File: src/rtl/spi_flash_pkg.sv
// Shared definitions for the SPI flash access blocks (page-program writer,
// byte reader).
//   - flash instruction opcodes
//   - reader FSM state encoding
//   - default SPI bit period in sclk cycles
package spi_flash_pkg;

    localparam logic [7:0] WREN = 8'h06;
    localparam logic [7:0] PP   = 8'h02;
    localparam logic [7:0] READ = 8'h03;

    localparam int DEFAULT_CLK_DIV = 4;

    typedef enum logic [2:0] {
        ST_IDLE      = 3'd0,
        ST_LEAD      = 3'd1,
        ST_SHIFT_OUT = 3'd2,
        ST_SHIFT_IN  = 3'd3,
        ST_TAIL      = 3'd4,
        ST_GAP       = 3'd5
    } rd_state_t;

endpackage

File: src/rtl/spi_sck_gen.sv
// SPI mode-0 bit-period generator.
// A phase counter runs 0..CLK_DIV-1 while cnt_en is high and is held at 0
// otherwise. sck is registered: low for the first half of the period, high
// for the second half, and only while sck_en is high.
// Ports:
//   sclk, rst_n   system clock, async active-low reset
//   cnt_en        run the phase counter (any state that spends bit periods)
//   sck_en        allow sck to toggle (shift states only)
//   sck           SPI clock
//   shift_stb     last phase of a bit period; registers updated on it take
//                 their new value at phase 0 of the next period
//   sample_stb    last high cycle of sck; MISO is captured here
module spi_sck_gen #(
    parameter int CLK_DIV = 4
) (
    input  logic sclk,
    input  logic rst_n,
    input  logic cnt_en,
    input  logic sck_en,
    output logic sck,
    output logic shift_stb,
    output logic sample_stb
);

    localparam int PW = $clog2(CLK_DIV);
    localparam logic [PW-1:0] PH_LAST = PW'(CLK_DIV - 1);
    // sck register is loaded one cycle early so it is high from CLK_DIV/2
    localparam logic [PW-1:0] PH_RISE = PW'(CLK_DIV / 2 - 1);

    logic [PW-1:0] phase;

    always_ff @(posedge sclk or negedge rst_n) begin
        if (!rst_n) begin
            phase <= '0;
        end else if (!cnt_en || phase == PH_LAST) begin
            phase <= '0;
        end else begin
            phase <= phase + 1'b1;
        end
    end

    always_ff @(posedge sclk or negedge rst_n) begin
        if (!rst_n) begin
            sck <= 1'b0;
        end else begin
            sck <= sck_en && (phase >= PH_RISE) && (phase != PH_LAST);
        end
    end

    assign shift_stb  = cnt_en && (phase == PH_LAST);
    assign sample_stb = sck_en && (phase == PH_LAST);

endmodule

File: src/rtl/spi_byte_read.sv
// SPI flash byte reader (mode 0 master).
// Issues READ_INST plus a 24-bit address, then clocks in rd_len bytes and
// presents each one as a single-cycle rd_valid strobe. Never stalls: the
// consumer takes one byte per 8*CLK_DIV cycles.
// Ports:
//   sclk, rst_n        system clock, async active-low reset
//   rd_start           start request, accepted only in IDLE with rd_len != 0
//   rd_addr, rd_len    start address and byte count (1..256), latched on accept
//   sdo                flash MISO
//   cs_n, sck, sdi     flash chip select, clock, MOSI
//   rd_data, rd_valid  received byte and its strobe
//   busy, done         transaction in progress / end-of-transaction pulse
//
// state        | meaning
// IDLE         | waiting for rd_start
// LEAD         | cs_n low, one bit period of CS setup, sck held low
// SHIFT_OUT    | 32 bits out: instruction then address, MSB first
// SHIFT_IN     | 8*rd_len bits in from sdo, byte strobes
// TAIL         | one cycle, cs_n has just risen
// GAP          | cs_n high for CS_HIGH cycles, done on the last one
module spi_byte_read
    import spi_flash_pkg::*;
#(
    parameter int         CLK_DIV   = DEFAULT_CLK_DIV,
    parameter int         CS_HIGH   = 8,
    parameter logic [7:0] READ_INST = READ
) (
    input  logic        sclk,
    input  logic        rst_n,
    input  logic        rd_start,
    input  logic [23:0] rd_addr,
    input  logic [8:0]  rd_len,
    input  logic        sdo,
    output logic        cs_n,
    output logic        sck,
    output logic        sdi,
    output logic [7:0]  rd_data,
    output logic        rd_valid,
    output logic        busy,
    output logic        done
);

    localparam int GW = $clog2(CS_HIGH + 1);

    rd_state_t     state, state_nxt;
    logic          accept;
    logic          shift_stb, sample_stb;
    logic          cnt_en, sck_en;
    logic [4:0]    bit_cnt;
    logic [8:0]    byte_cnt;
    logic [GW-1:0] gap_cnt;
    // bit 7 of the instruction goes straight to sdi, so only 31 bits remain
    logic [30:0]   sr_out;
    logic [6:0]    sr_in;

    assign cnt_en = (state == ST_LEAD) || (state == ST_SHIFT_OUT) || (state == ST_SHIFT_IN);
    assign sck_en = (state == ST_SHIFT_OUT) || (state == ST_SHIFT_IN);

    spi_sck_gen #(
        .CLK_DIV (CLK_DIV)
    ) u_sck_gen (
        .sclk       (sclk),
        .rst_n      (rst_n),
        .cnt_en     (cnt_en),
        .sck_en     (sck_en),
        .sck        (sck),
        .shift_stb  (shift_stb),
        .sample_stb (sample_stb)
    );

    always_ff @(posedge sclk or negedge rst_n) begin
        if (!rst_n) begin
            state <= ST_IDLE;
        end else begin
            state <= state_nxt;
        end
    end

    always_comb begin
        state_nxt = state;
        accept    = 1'b0;
        done      = 1'b0;
        case (state)
            ST_IDLE: begin
                if (rd_start && rd_len != '0) begin
                    accept    = 1'b1;
                    state_nxt = ST_LEAD;
                end
            end
            ST_LEAD: begin
                if (shift_stb) state_nxt = ST_SHIFT_OUT;
            end
            ST_SHIFT_OUT: begin
                if (shift_stb && bit_cnt == '0) state_nxt = ST_SHIFT_IN;
            end
            ST_SHIFT_IN: begin
                if (shift_stb && bit_cnt == '0 && byte_cnt == 9'd1) state_nxt = ST_TAIL;
            end
            ST_TAIL: begin
                state_nxt = ST_GAP;
            end
            ST_GAP: begin
                if (gap_cnt == '0) begin
                    done      = 1'b1;
                    state_nxt = ST_IDLE;
                end
            end
            default: begin
                state_nxt = ST_IDLE;
            end
        endcase
    end

    always_ff @(posedge sclk or negedge rst_n) begin
        if (!rst_n) begin
            cs_n     <= 1'b1;
            busy     <= 1'b0;
            sdi      <= 1'b0;
            rd_data  <= '0;
            rd_valid <= 1'b0;
            bit_cnt  <= '0;
            byte_cnt <= '0;
            gap_cnt  <= '0;
            sr_out   <= '0;
            sr_in    <= '0;
        end else begin
            rd_valid <= 1'b0;
            cs_n     <= !((state_nxt == ST_LEAD) || (state_nxt == ST_SHIFT_OUT) ||
                          (state_nxt == ST_SHIFT_IN));
            busy     <= (state_nxt != ST_IDLE);

            if (accept) begin
                sr_out   <= {READ_INST[6:0], rd_addr};
                sdi      <= READ_INST[7];
                byte_cnt <= rd_len;
                bit_cnt  <= 5'd31;
            end

            case (state)
                ST_SHIFT_OUT: begin
                    if (shift_stb) begin
                        sr_out <= {sr_out[29:0], 1'b0};
                        if (bit_cnt == '0) begin
                            sdi     <= 1'b0;
                            bit_cnt <= 5'd7;
                        end else begin
                            sdi     <= sr_out[30];
                            bit_cnt <= bit_cnt - 5'd1;
                        end
                    end
                end
                ST_SHIFT_IN: begin
                    if (sample_stb) begin
                        sr_in <= {sr_in[5:0], sdo};
                    end
                    if (shift_stb) begin
                        if (bit_cnt == '0) begin
                            rd_data  <= {sr_in, sdo};
                            rd_valid <= 1'b1;
                            byte_cnt <= byte_cnt - 9'd1;
                            bit_cnt  <= 5'd7;
                        end else begin
                            bit_cnt  <= bit_cnt - 5'd1;
                        end
                    end
                end
                ST_TAIL: begin
                    gap_cnt <= GW'(CS_HIGH - 1);
                end
                ST_GAP: begin
                    if (gap_cnt != '0) gap_cnt <= gap_cnt - 1'b1;
                end
                default: begin
                end
            endcase
        end
    end

endmodule
File: config.mk
export PLATFORM = asap7
export DESIGN_NAME = spi_byte_read
export DESIGN_NICKNAME = d
export VERILOG_FILES = /design/src/rtl/spi_flash_pkg.sv /design/src/rtl/spi_sck_gen.sv /design/src/rtl/spi_byte_read.sv
export SDC_FILE = /design/constraint.sdc
export NUM_CORES = 1
export LEC_CHECK = 0
export ABC_AREA = 1
export ABC_CLOCK_PERIOD_IN_PS = 420
export BUFFER_PORTS_ARGS = -buffer_cell BUFx2_ASAP7_75t_R
export CAP_MARGIN = 20
export CORE_MARGIN = 1
export CORE_UTILIZATION = 50
export CORNER = BC
export DETAILED_ROUTE_END_ITERATION = 12
export PLACE_DENSITY = 0.75
export SETUP_SLACK_MARGIN = 20.0
export SYNTH_ARGS = -nofsm -noshare
export SYNTH_HDL_FRONTEND = slang
export SYNTH_SLANG_ARGS = --single-unit
export TNS_END_PERCENT = 1
File: constraint.sdc
# times in ps, capacitances in fF
create_clock -name sclk -period 420 [get_ports sclk]
set_input_delay 21 -clock sclk [delete_from_list [all_inputs] [get_ports sclk]]
set_output_delay 21 -clock sclk [all_outputs]
set_load 2 [all_outputs]
; Word level (Yosys, flattened, before mapping)
; Cells that the tools add are included.
[totals]
ff_bits = 74
latchBits = 0
ramBits = 0
rom_bits = 0
inputBits = 37
word_cells = 87
mem_count = 0
[classes]
addsub = 4
mul = 0
div_mod_pow = 0
magnitude_cmp = 1
n_eq_ne = 12
n_shift = 0
n_mux = 31
bitwise = 0
n_reduce_logical = 26
[op_table]
columns = operator, n
row1 = 31-bit 2-to-1 mux, 3
row2 = 9-bit 2-to-1 mux, 4
row3 = 5-bit 2-to-1 mux, 4
row4 = 3-bit case mux with 6 select lines, 1
row5 = 3-bit 2-to-1 mux, 5
row6 = 3-bit by 2-bit == test with 1-bit output (second input constant), 4
row7 = 1-bit 2-to-1 mux, 11
row8 = 9-bit by 1-bit == test with 1-bit output (second input constant), 1
row9 = 9-bit nonzero test, 1
row10 = 9-bit by 1-bit subtractor with 9-bit output (second input constant), 1
row11 = 4-bit case mux with 2 select lines, 1
row12 = 1-bit logical AND, 7
row13 = 3-bit by 1-bit == test with 1-bit output (second input constant), 2
row14 = 3-bit == test (second input constant), 2
row15 = 1-bit logical OR, 6
row16 = 5-bit logical NOT, 1
row17 = 5-bit by 1-bit subtractor with 5-bit output (second input constant), 1
row18 = 4-bit logical NOT, 1
row19 = 4-bit 2-to-1 mux, 1
row20 = 2-bit != test (second input constant), 2
row21 = 2-bit AND reduction, 2
row22 = 4-bit nonzero test, 1
row23 = 4-bit by 1-bit subtractor with 4-bit output (second input constant), 1
row24 = 3-bit logical NOT, 1
row25 = 9 further kinds, 10

; Longest topological paths before layout
; Gate-level depths: netlist (run 1).
[logic_depth]
depth_word = 12
depth_mapped = 10

; By module
; From an unflattened synthesis (run 1), not the netlist that was laid out.
[unflattened]
hier_cells = 385
hier_area_um2 = 57.401
[modules_own_cells]
columns = mod, n_inst, cells_per_inst, area_per_inst_um2
row1 = spi_byte_read, 1, 369, 55.287
row2 = spi_sck_gen, 1, 16, 2.114

; Worst setup path before layout (run 1)
; No wires, ideal clock.
[synth_path]
kind = reg2reg
startpoint = register state[1]
endpoint = register sr_out[23]
setup_time_ps = 15.3
arrival_time_ps = 198.9
required_ps = 404.7
path_slack_ps = 205.8
path_stages_with_launch = 9
cell_sequence = DFFASRHQNx1 > NAND2x2 > NOR2x1 > NAND2x1 > AOI21x1 > NOR2x2 > INVx3 > BUFx6f > OAI21x1
[synth_via]
elab_chain_cells = 6
elab_cells_between_ends = 11
[synth_rtl]
columns = item, line_no
row1 = "start, declared", spi_byte_read.sv:45  ; rd_state_t state, state_nxt;
row2 = "start signal, assigned", spi_byte_read.sv:75  ; state <= state_nxt;
row3 = 3-bit by 1-bit == test with 1-bit output / 3-bit by 2-bit == test with 1-bit output (equally long branches), "spi_byte_read.sv:56, spi_byte_read.sv:139"
row4 = 1-bit logical OR (2 in series), spi_byte_read.sv:56  ; assign cnt_en = (state == ST_LEAD) || (state == ST_SHIFT_OUT) || (state == ST_SHIFT_IN);
row5 = 1-bit logical AND, spi_sck_gen.sv:50  ; assign shift_stb = cnt_en && (phase == PH_LAST);
row6 = 31-bit 2-to-1 mux, spi_byte_read.sv:141  ; if (shift_stb) begin
row7 = 31-bit 2-to-1 mux *, spi_byte_read.sv:139  ; case (state)
row8 = "end signal, assigned", spi_byte_read.sv:133  ; sr_out <= {READ_INST[6:0], rd_addr};
row9 = "end signal, assigned", spi_byte_read.sv:142  ; sr_out <= {sr_out[29:0], 1'b0};
row10 = "end, declared", spi_byte_read.sv:53  ; logic [30:0] sr_out;
; Mark *: on every way between the ends. The rest lies on a longest branch, timed or not.
; A chain may end at the register's enable or synchronous reset.

; Final worst setup path (run 1)
[layout_path]
startpoint = register state[2]
endpoint = register sr_out[12]
; The elaborated chain is that of the path after synthesis.

==> results.md, run 1 <==
- Status: finished, violations left
- Failing checks: hold timing
- Skew-Pair Late Insertion Delay: 47 ps
- Total internal power: between 0.2 and 0.3 mW
- Clk pwr share: between 40% and 50%
- Fill count: approximately 590
- Flops & latches, synth: 74
- Unrepaired setup endpoints after global routing: false
- Antenna diode count: 0
- Post-route minimum period: ~280 ps
- Tcrit/Tclk final: 66.3%
- Final HPWL DP: approximately 690 microns
- Dpl cells: roughly 560
- Final GP Congestion: 0.576
- Pre-Repair DR Iteration Count: 3
- Top Ports: roughly 50
- Power per Cell Area: between 5000 and 6000 mW/mm^2
- Reg clk slew, reported paths: 26 ps
- Final #Nets: between 500 and 600
- Initial Utilization: 51.8%
- DRC viols: 0
- CTS max path bufs: 2
- R2R Setup Slk: around 140 ps
- Die area: 158 sq um
- Max IR drop VDD: between 2 and 2.5 mV
- First-pass GRT wire length: between 1500 and 2000 microns
- Routed WL per cell: 1.51 microns
- Multi-input gate area: ~24 sq um
- Setup bufs post-CTS: 0
- Fraction of layout cells with a size suffix above 1: between 30% and 40%
- Data arrival time of the critical path: slightly above 300 ps
- Layout Utilization: 65.3%
- CP max FO: 25
- IO Port Bufs: 50
- GRT Util Overall: under 10%
- CP Cell Sequence: INVx2, NOR2x2, NAND2x1, NOR2x1, NOR2x2, INVx3, OAI21x1
- Placed instance area: around 65 sq um
- Worst slew pin tran: ~180 ps
- Cell at the slowest stage of the critical path: DFFASRHQNx1
- Max Clock Skew: around 3.7 ps
- Critical path data required time: between 400 and 500 ps
- Global route overflow: 0
- Fmax: ~3600 MHz
- TritonCTS Buffers: 9
- Switching share of power: a little under a third
- Worst R2R Path Depth: 7
- Setup violators final: 0
- Rel. slew slack: a little under half
- HP Class: primary input to async pin
- Sequential Area: ~28 sq um
- Syn Inst Count: ~370
- CTS tree: done
- Core box area: 108 sq um
- Post-DR vias/cell: between 6 and 7
- Register area share after synthesis: 50.1%
- Net Switching: approximately 0.11 mW
- Htree depth: 3
- RR Endpoint: sr_out[12]
- Vias in the first global route: between 3000 and 4000
- Routed Antenna Nets: 0
- Final hold violation count: 4
- P&R area growth vs syn: 26.0%
- Vias: 3908
- Max capacitance violation total: 0
- Worst hold slack: -2.97 ps
- Kind of critical path: flip-flop to flip-flop
- CP startpoint: state[2]
- Cell area after layout: around 71 sq um
- CTS root buf: BUFx2
- Setup TNS Final: 0 ps
- Row count: 38
- DRT iter0 DRCs: between 100 and 150
- Crit-path most repeated cell: NOR2x2
- Yosys warnings: 1
- Slew Limit Fails: 0
- CP endpoint: sr_out[12]
- Die width: approximately 13 microns
- Clk sink count: between 70 and 80
- Worst setup EP type: flip-flop
- Reg-to-reg startpoint: state[2]
- Fin cells: 640
- Comb pwr share: 9.3%
- Largest net degree at the start of global routing: 50
- LEAKAGE: 38.7 nW
- Nature of the critical path startpoint: flip-flop
- Die height: about 13 microns
- CP max stage delay: approximately 60 ps
- Synthesized area per cell: approximately 0.15 sq um
- Synthesized cell area: ~56 sq um
- Total wire length: 967 microns
- Reg power frac: roughly 47%
- Post-synth cell types: 28
power groups by stage:
| stage | clock network (mW) | logic [mW] | registers (mW) |
|---|---|---|---|
| 6_report | 0.166 | 0.0351 | 0.178 |
| 5_1_grt | 0.175 | 0.0373 | 0.178 |
| 4_1_cts | 0.168 | 0.0346 | 0.178 |
| 3_5_place_dp | 0 | 0.0225 | 0.184 |
| 3_3_place_gp | 0 | 0.0223 | 0.184 |
| 2_1_floorplan | 0 | 0.00707 | 0.183 |
metrics by stage:
step / power (mW) / setup slack [ps] / hold WS [ps]
5_1_grt: 0.390 / 138 / 1.76
3_3_place_gp: 0.206 / 144 / 34.0
3_5_place_dp: 0.206 / 155 / 34.3
2_1_floorplan: 0.190 / 206 / -4.79
4_1_cts: 0.380 / 150 / 0.0877
6_report: 0.379 / 141 / -2.97
cell type report:
cell class,instances,area share [%]
inverter,68,4.36
clock inverter,3,0.372
timing repair buffer,116,12.3
tap,76,3.14
tie,74,4.59
sequential,74,39.8
clock buffer,12,1.76
multi-input combinational,217,33.7
Yosys cell counts, drive strengths merged:
cell       instances  area share [%]
NOR3               1            0.29
OAI22              3            0.78
NAND3              5             1.4
BUF               11             1.8
AOI21              8             1.7
XNOR2              4             1.1
NOR2              36             6.1
OAI21             39             8.1
OA21              12             2.2
DFFASRHQN         74              50
AOI22             27             7.0
AND2               7             1.1
INV               68             5.5
AND3               7             1.1
NAND2             33             5.5
TIEHI              1           0.078
OR2                2            0.31
OR4                1            0.18
AO21              26             4.1
XOR2               2            0.57
AO22               4            0.94
routing by layer:
layer	global-route usage [%]	routed length (microns)	share of wire [%]
M2	18.3	379	39
M3	15.3	473	49
M4	2.64	69	7.1
M5	2.98	44	4.6
M6	0	0	0
M7	0	0	0
state kept, by name, indices dropped and copies added, names as in the netlist:
name / flops
rd_data: 8
u_sck_gen.phase: 2
sr_out: 31
rd_valid: 1
bit_cnt: 5
busy: 1
cs_n: 1
sr_in: 7
state: 3
gap_cnt: 4
byte_cnt: 9
u_sck_gen.sck: 1
sdi: 1
what timing repair did:
item                                   in CTS  in global routing
hold buffers                               61                  1
gates resized for setup                     0                  0
endpoints found under the hold margin      35                  1
worst max-delay path, delay by kind of cell, from the launching register on:
| family | cells | cell delay [ps] |
|---|---|---|
| AO/OA/AOI/OAI | 1 | 17 |
| AND/OR/NAND/NOR | 4 | 119 |
| buffers and inverters | 2 | 50 |
| flip-flops | 1 | 60 |
cell usage in the layout, fill, tap and decap left out:
cell	count
XNOR2x2	4
INVx2	3
INVx3	3
OR4x1	1
AOI21x1	8
INVx5	1
BUFx8	2
NOR3x1	1
AOI22x1	27
INVx1	63
BUFx12	2
BUFx2	121
NAND3x1	5
AO22x1	4
OAI21x1	39
XOR2x2	2
AND3x1	7
DFFASRHQNx1	74
OAI22x1	3
NOR2x2	5
NAND2x1	30
BUFx3	3
NAND2x2	3
AND2x2	7
OR2x2	2
INVx4	1
OA21x2	12
AO21x1	26
TIEHIx1	74
NOR2x1	31
cells by family (layout without fill, tap and decap cells):
family / count (synthesis) / in the layout / share of synthesized area, %
AO/OA/AOI/OAI: 119 / 119 / 24.8
AND/OR/NAND/NOR: 92 / 92 / 16.0
buffers and inverters: 79 / 199 / 7.32
flip-flops: 74 / 74 / 50.1
XOR/XNOR: 6 / 6 / 1.72
other: 1 / 74 / 0.0781
how the worst min path moves through the flow:
stage           startpoint          end  slack [ps]  depth (start not counted)
6_report             rst_n   sr_out[19]          -3                          1
5_1_grt           rd_start  byte_cnt[5]           2                          5
4_1_cts           rd_start  byte_cnt[5]        0.09                          5
3_5_place_dp   rd_addr[17]   sr_out[17]          34                          3
3_3_place_gp   rd_addr[12]   sr_out[12]          34                          3
2_1_floorplan        rst_n         cs_n          -5                          0
Power figures use the tool's default switching activity.
==> run 2, diff against run 1 <==
ABC_AREA = 0   (was 1)
ABC_CLOCK_PERIOD_IN_PS = 230   (was 420)
PLACE_DENSITY = 0.78   (was 0.75)
clock period = 230 ps   (was 420 ps; I/O delays follow)
==> run 2 against run 1 <==
Net effect: critical path type unchanged; synthesized cell count down 7.8%; register-to-register slack worse by 120 ps; final cell count down 3.9%; routed wire length up 9.2%; the run now ends clean; critical endpoint is now sr_out[23]; global-route usage up 0.74 points; clock skew up 0.37 ps; combinational power rose to 22 times the previous value; maximum frequency up 33%; power rose to 4.9 times the previous value; count of clock-buffer cells in the layout up 1; critical path depth down 1; clock power up 48%.
==> results.md, run 2 <==
- Status: finished clean
- Htree depth: 3
- Setup violators final: 0
- Power per Cell Area: ~27000 mW/mm^2
- Max Clock Skew: slightly above 4 ps
- Synthesized area per cell: about 0.16 sq um
- Max IR drop VDD: 8.54 mV
- LEAKAGE: approximately 33 nW
- Kind of critical path: flip-flop to flip-flop
- Total internal power: 1.16 mW
- Switching share of power: between 30% and 40%
- Final #Nets: approximately 570
- Global route overflow: 0
- CP max FO: 22
- Comb pwr share: roughly two fifths
- Final hold violation count: 0
- Layout Utilization: about two thirds
- Synth area leader: DFFASRHQNx1
- Data arrival time of the critical path: ~240 ps
- Synth area leaders: DFFASRHQNx1 52%, AOI21x1 6.5%, NAND2x1 5.9%
- Pre-Repair DR Iteration Count: 4
- Max reg flops: 31
- Slew Limit Fails: 0
- HP Class: primary input to flip-flop
- Commonest non-fill, non-tap cell in the layout: BUFx2
- CP max stage delay: 53 ps
- Synthesized cell area: 53.6 sq um
- Clk pwr share: between 10% and 20%
- Post-route minimum period: between 200 and 250 ps
- Final HPWL DP: between 700 and 800 microns
- Final WS setup: ~21 ps
- Syn Inst Count: roughly 340
- First-pass GRT wire length: 1740 microns
- Count leader, synth: DFFASRHQNx1
- Critical path data required time: 260 ps
- CTS root buf: BUFx2
- Yosys warnings: 1
- Synth top cells by count: 74 x DFFASRHQNx1, 41 x INVx1, 36 x NAND2x1
- CP Cell Sequence: AND4x1, OA31x2, BUFx6f, NAND2x1, OA211x2, AOI21x1
- Clk sink count: 74
- Biggest regs: sr_out x31, byte_cnt x9, rd_data x8
- Largest net degree at the start of global routing: 31
- Worst slew pin tran: slightly below 90 ps
- Fraction of layout cells with a size suffix above 1: a little over a third
- Highest-count cells in the layout ignoring fill and taps: 116 x BUFx2, 74 x DFFASRHQNx1, 74 x TIEHIx1, 40 x INVx1, 36 x NAND2x1
- Row count: 38
- Core box area: 106 sq um
- Nature of the critical path startpoint: flip-flop
- Async S/R FF share, synth: between 90% and 100%
- Flops & latches, synth: 74
- Die area: 153 sq um
- Register area share after synthesis: between 50% and 60%
- Net Switching: about 0.7 mW
- DRC viols: 0
- CTS tree: done
- Top Ports: between 50 and 60
- GRT Util Overall: 8.69%
- Cell at the slowest stage of the critical path: DFFASRHQNx1
- DRT iter0 DRCs: 102
- Biggest register: sr_out
- Rel. slew slack: roughly 72%
- Reg clk slew, reported paths: roughly 24 ps
- CTS max path bufs: 2
- Initial Utilization: roughly half
- Vias: around 4000
- Routed WL per cell: around 1.7 microns
- Worst setup EP type: flip-flop
- P&R area growth vs syn: 27.7%
- Reg power frac: between 40 and 50%
- Unrepaired setup endpoints after global routing: true
- Die width: around 12 microns
- Ys flop type: DFFASRHQNx1
- Total wire length: 1060 microns
- Skew-Pair Late Insertion Delay: roughly 45 ps
- Tcrit/Tclk final: 90.8%
- Fmax: 4790 MHz
- TritonCTS Buffers: 9
- Routed Antenna Nets: 0
- Max capacitance violation total: 0
- Vias in the first global route: slightly below 4000
- IO Port Bufs: 50
- Setup TNS Final: 0 ps
- Post-synth cell types: 36
- Pre-CTS setup slack: ~18 ps
- Antenna diode count: 0
- Top-area cell type share of the netlist area: 52.3%
- Fill count: 550
- Die height: about 12 microns
- Post-DR vias/cell: about 6.5
- Final GP Congestion: 0.563
## run 2: cell types whose count changed after synthesis, sizes merged, moves of 6 or more
cell and delta:
AOI21 +22, AOI22 -24, NOR2 -28, AO21 -7, OAI21 -38, OAI22 +6
BUF +8, AND3 +14, OA211 +19, OR3 +8, INV -26, AO32 +6
## run 2: layout make-up
type                       count  area, sq um  share of cell area (%)
sequential                    74         28.1                    41.0
inverter                      42         1.88                    2.75
clock buffer                  13         1.11                    1.62
tie                           74         3.24                    4.73
multi-input combinational    206         21.8                    31.9
tap                           76         2.22                    3.24
timing repair buffer         130         10.2                    14.9
## run 2: final timing paths
| check | startpoint | end | slack [ps] | cells after the start |
|---|---|---|---|---|
| min reg2reg | sr_out[12] | sr_out[13] | 36 | 1 |
| max reg2reg | state[1] | sr_out[23] | 21 | 6 |
| min in group asynchronous | rst_n | cs_n | 13 | 5 |
| max in group asynchronous | rst_n | gap_cnt[0] | 174 | 5 |
| max | state[1] | sr_out[23] | 21 | 6 |
| min | rd_len[8] | byte_cnt[8] | 3 | 4 |
## run 2: cell families (layout without fill, tap and decap cells)
family / Yosys count / in the layout / share of synthesized area [%]
xor+xnor: 1 / 1 / 0.299
simple gates: 94 / 94 / 16.4
flops: 74 / 74 / 52.3
other cells: 1 / 74 / 0.0815
compound gates: 111 / 111 / 23.9
buf+inv: 61 / 185 / 6.96
## run 2: critical path: cells and delay by family (launching register included)
family / cells / cell delay, ps
compound gates: 3 / 74
buf+inv: 1 / 24
flops: 1 / 53
simple gates: 2 / 38
## run 2: power by group through the flow
stage,Sequential [mW],Combinational (mW),Clock [mW]
global route,0.839,0.799,0.263
detailed placement,0.846,0.709,0
floorplan,0.819,0.630,0
global placement,0.843,0.700,0
CTS,0.834,0.731,0.250
finish,0.829,0.765,0.246
## run 2: metal layers
metal / share of wire (%) / wire [microns] / up-vias / GRT usage (%)
M1: - / - / 1504 / -
M2: 35 / 374 / 2261 / 19.4
M3: 52 / 553 / 190 / 18.1
M4: 9.0 / 95 / 34 / 2.09
M5: 3.0 / 32 / 0 / 2.98
M6: 0 / 0 / 0 / 0
M7: 0 / 0 / - / 0
## run 2: timing repair
item                       in CTS  in global routing
pin swaps                       0                  1
hold buffers                   52                  2
setup buffers                   0                  7
hold endpoints to repair       60                  2
setup endpoints to repair      17                 23
resized for setup               1                  3
## run 2: per-stage QoR
stage | std cells | instance area, sq um | hold WS (ps) | power, mW
detailed placement | 541 | 62.7 | 28.0 | 1.56
global placement | 541 | 62.7 | 27.7 | 1.54
CTS | 606 | 67.6 | 0.113 | 1.81
finish | 615 | 68.5 | 2.51 | 1.84
global route | 615 | 68.5 | 0.148 | 1.90
floorplan | 415 | 56.8 | -14.3 | 1.45
==> run 3, diff against run 2 <==
ABC_AREA = 1   (was 0)
PLACE_DENSITY = 0.77   (was 0.78)
==> run 3 against run 2 <==
Net effect: critical path depth rose by 1; power down 62%; maximum frequency is 2.0% lower; via count is 4.6% higher; clock skew up 0.46 ps; utilization up 4.4 points; count of clock-buffer cells in the layout fell by 3; combinational power decreased by 90%; worst setup slack worse by 4.3 ps; hold slack got worse by 0.60 ps; routed wire length up 2.2%; largest cell class unchanged; highest routed layer unchanged.
==> results.md, run 3 (synthesis results as in run 1) <==
- Status: finished clean
- Final hold violation count: 0
- Max IR drop VDD: roughly 4.7 mV
- Setup violators final: 0
- CP max FO: 25
- R2R Setup Slk: between 15 and 20 ps
- Post-cts resize count: 0
- Reg power frac: a little under half
- Rel. slew slack: between 70% and 80%
- Fraction of layout cells with a size suffix above 1: a little over a third
- RR Endpoint: sr_out[27]
- Post-route minimum period: approximately 210 ps
- Final HPWL DP: 714 microns
- WHS Endpoint: byte_cnt[5]
- Reg clk slew, reported paths: a little over 30 ps
- Cell area after layout: 74.6 sq um
- LEAKAGE: 42.3 nW
- Fill count: between 500 and 600
- Vias in the first global route: around 4000
- Max capacitance violation total: 0
- Skew-Pair Late Insertion Delay: ~50 ps
- Routed Antenna Nets: 0
- Cell at the slowest stage of the critical path: DFFASRHQNx1
- Hold path start: rd_start
- IO Port Bufs: 50
- Switching share of power: around a third
- Row count: 38
- Clk sink count: 74
- Power per Cell Area: about 9400 mW/mm^2
- Total internal power: 0.467 mW
- Biggest register: sr_out
- Routed WL per cell: ~1.6 microns
- Setup TNS Final: 0 ps
- CP top delay family: simple AND/OR/NAND/NOR gates
- DRT iter0 DRCs: between 100 and 150
- Core box area: between 100 and 150 sq um
- Final GP Congestion: between 0.5 and 0.6
- Antenna diode count: 0
- Nature of the critical path startpoint: flip-flop
- DRC viols: 0
- Commonest non-fill, non-tap cell in the layout: BUFx2
- Placed instance area: ~65 sq um
- Tcrit/Tclk final: between 90% and 100%
- Post-DR vias/cell: ~6
- Critical path buffers and inverters: 1
- Multi-input gate area: approximately 24 sq um
- Reg-to-reg startpoint: state[1]
- CTS max path bufs: 2
- Highest-count cells in the layout ignoring fill and taps: 162 x BUFx2, 74 x DFFASRHQNx1, 74 x TIEHIx1, 63 x INVx1, 39 x OAI21x1
- Comb pwr share: between 10% and 20%
- Net Switching: about 0.24 mW
- Max Clock Skew: ~4.5 ps
- Kind of critical path: flip-flop to flip-flop
- CP Cell Sequence: NAND2x2, NOR2x1, NAND2x1, AOI21x1, NOR2x2, INVx3, OAI22x1
- Clk pwr share: between 40 and 50%
- Total wire length: 1080 microns
- Max reg flops: 31
- Data arrival time of the critical path: between 200 and 300 ps
- Fmax: around 4700 MHz
- Critical path data required time: 273 ps
- First-pass GRT wire length: between 1500 and 2000 microns
- CTS root buf: BUFx2
- Setup bufs post-CTS: 0
- HP Class: primary input to flip-flop
- Die height: about 13 microns
- Slew Limit Fails: 0
- Unrepaired setup endpoints after global routing: true
- Global route overflow: 0
- Sequential Area: roughly 28 sq um
- P&R area growth vs syn: 33.3%
- Initial Utilization: around 52%
- Die area: about 160 sq um
- Final #Nets: 649
- Top Ports: slightly above 50
- Die width: between 10 and 15 microns
- TritonCTS Buffers: 9
- Biggest regs: sr_out x31, byte_cnt x9, rd_data x8
- Largest net degree at the start of global routing: 26
- CTS tree: done
- Pre-Repair DR Iteration Count: 4
- CP max stage delay: between 50 and 60 ps
- Worst slew pin tran: approximately 91 ps
- Vias: around 4200
- Worst R2R Path Depth: 7
- Htree depth: 3
- GRT Util Overall: under 10%
- Worst setup EP type: flip-flop
- Hold Path Cell Cnt: 6
[run 3: changes by cell type in the layout (fill, tap and decap cells not counted), moves of 7 or more]
cell and delta:
BUFx2 +46, NOR2x1 +24, OR3x1 -8, BUFx3 -7, OAI21x1 +38, OA211x2 -19
AOI22x1 +24, AND3x1 -14, AOI21x1 -22, AO21x1 +7, INVx1 +23
[run 3: worst register-to-register path, stage delays in order, from the launching register on]
cell	delay (ps)
DFFASRHQNx1	53
NAND2x2	14
NOR2x1	12
NAND2x1	12
AOI21x1	34
NOR2x2	20
INVx3	27
OAI22x1	36
[run 3: repair_timing]
item / in CTS / in global routing
endpoints found under the setup margin: 0 / 43
endpoints found under the hold margin: 61 / 0
hold buffers: 103 / 0
[run 3: power by group through the flow]
stage,logic [mW],clock network (mW),registers [mW]
detailed placement,0.0420,0,0.335
global route,0.0826,0.319,0.324
CTS,0.0764,0.304,0.324
global placement,0.0419,0,0.335
finish,0.0784,0.301,0.324
floorplan,0.0129,0,0.335
[run 3: metrics by stage]
step / utilization [%] / hold WS (ps) / total power [mW] / setup WS, ps / std cells
after floorplan: - / -14.3 / 0.348 / 20.7 / 444
after global placement: 60.6 / 24.5 / 0.377 / 28.3 / 574
after detailed placement: 60.6 / 24.9 / 0.377 / 26.7 / 574
after CTS: 69.1 / 0.446 / 0.704 / 21.0 / 693
after global routing: 69.1 / 0.0772 / 0.726 / 12.7 / 693
final: 69.1 / 1.91 / 0.704 / 16.8 / 693
[run 3: how the worst max path moves through the flow]
stage	startpoint	end	slack, ps	cells after the start
2_1_floorplan	state[1]	sr_out[23]	21	8
3_3_place_gp	state[0]	sr_in[6]	28	6
3_5_place_dp	state[1]	sr_out[0]	27	7
4_1_cts	state[0]	sr_in[6]	21	6
5_1_grt	state[0]	sr_in[6]	13	6
6_report	state[1]	sr_out[27]	17	7
[run 3: cell type report]
class,instances,share of cell area [%]
clock inverter,6,1.05
inverter,68,4.12
clock buffer,10,1.19
multi-input combinational,217,31.9
tap,76,2.97
tie,74,4.34
timing repair buffer,168,16.9
sequential,74,37.6
[run 3: routing by layer]
layer | vias to the layer above | track usage (%) | wire [microns]
M1 | 1612 | - | -
M2 | 2300 | 19.3 | 388
M4 | 48 | 2.37 | 79
M3 | 214 | 18.0 | 568
M7 | - | 0 | 0
M5 | 0 | 3.31 | 42
M6 | 0 | 0 | 0
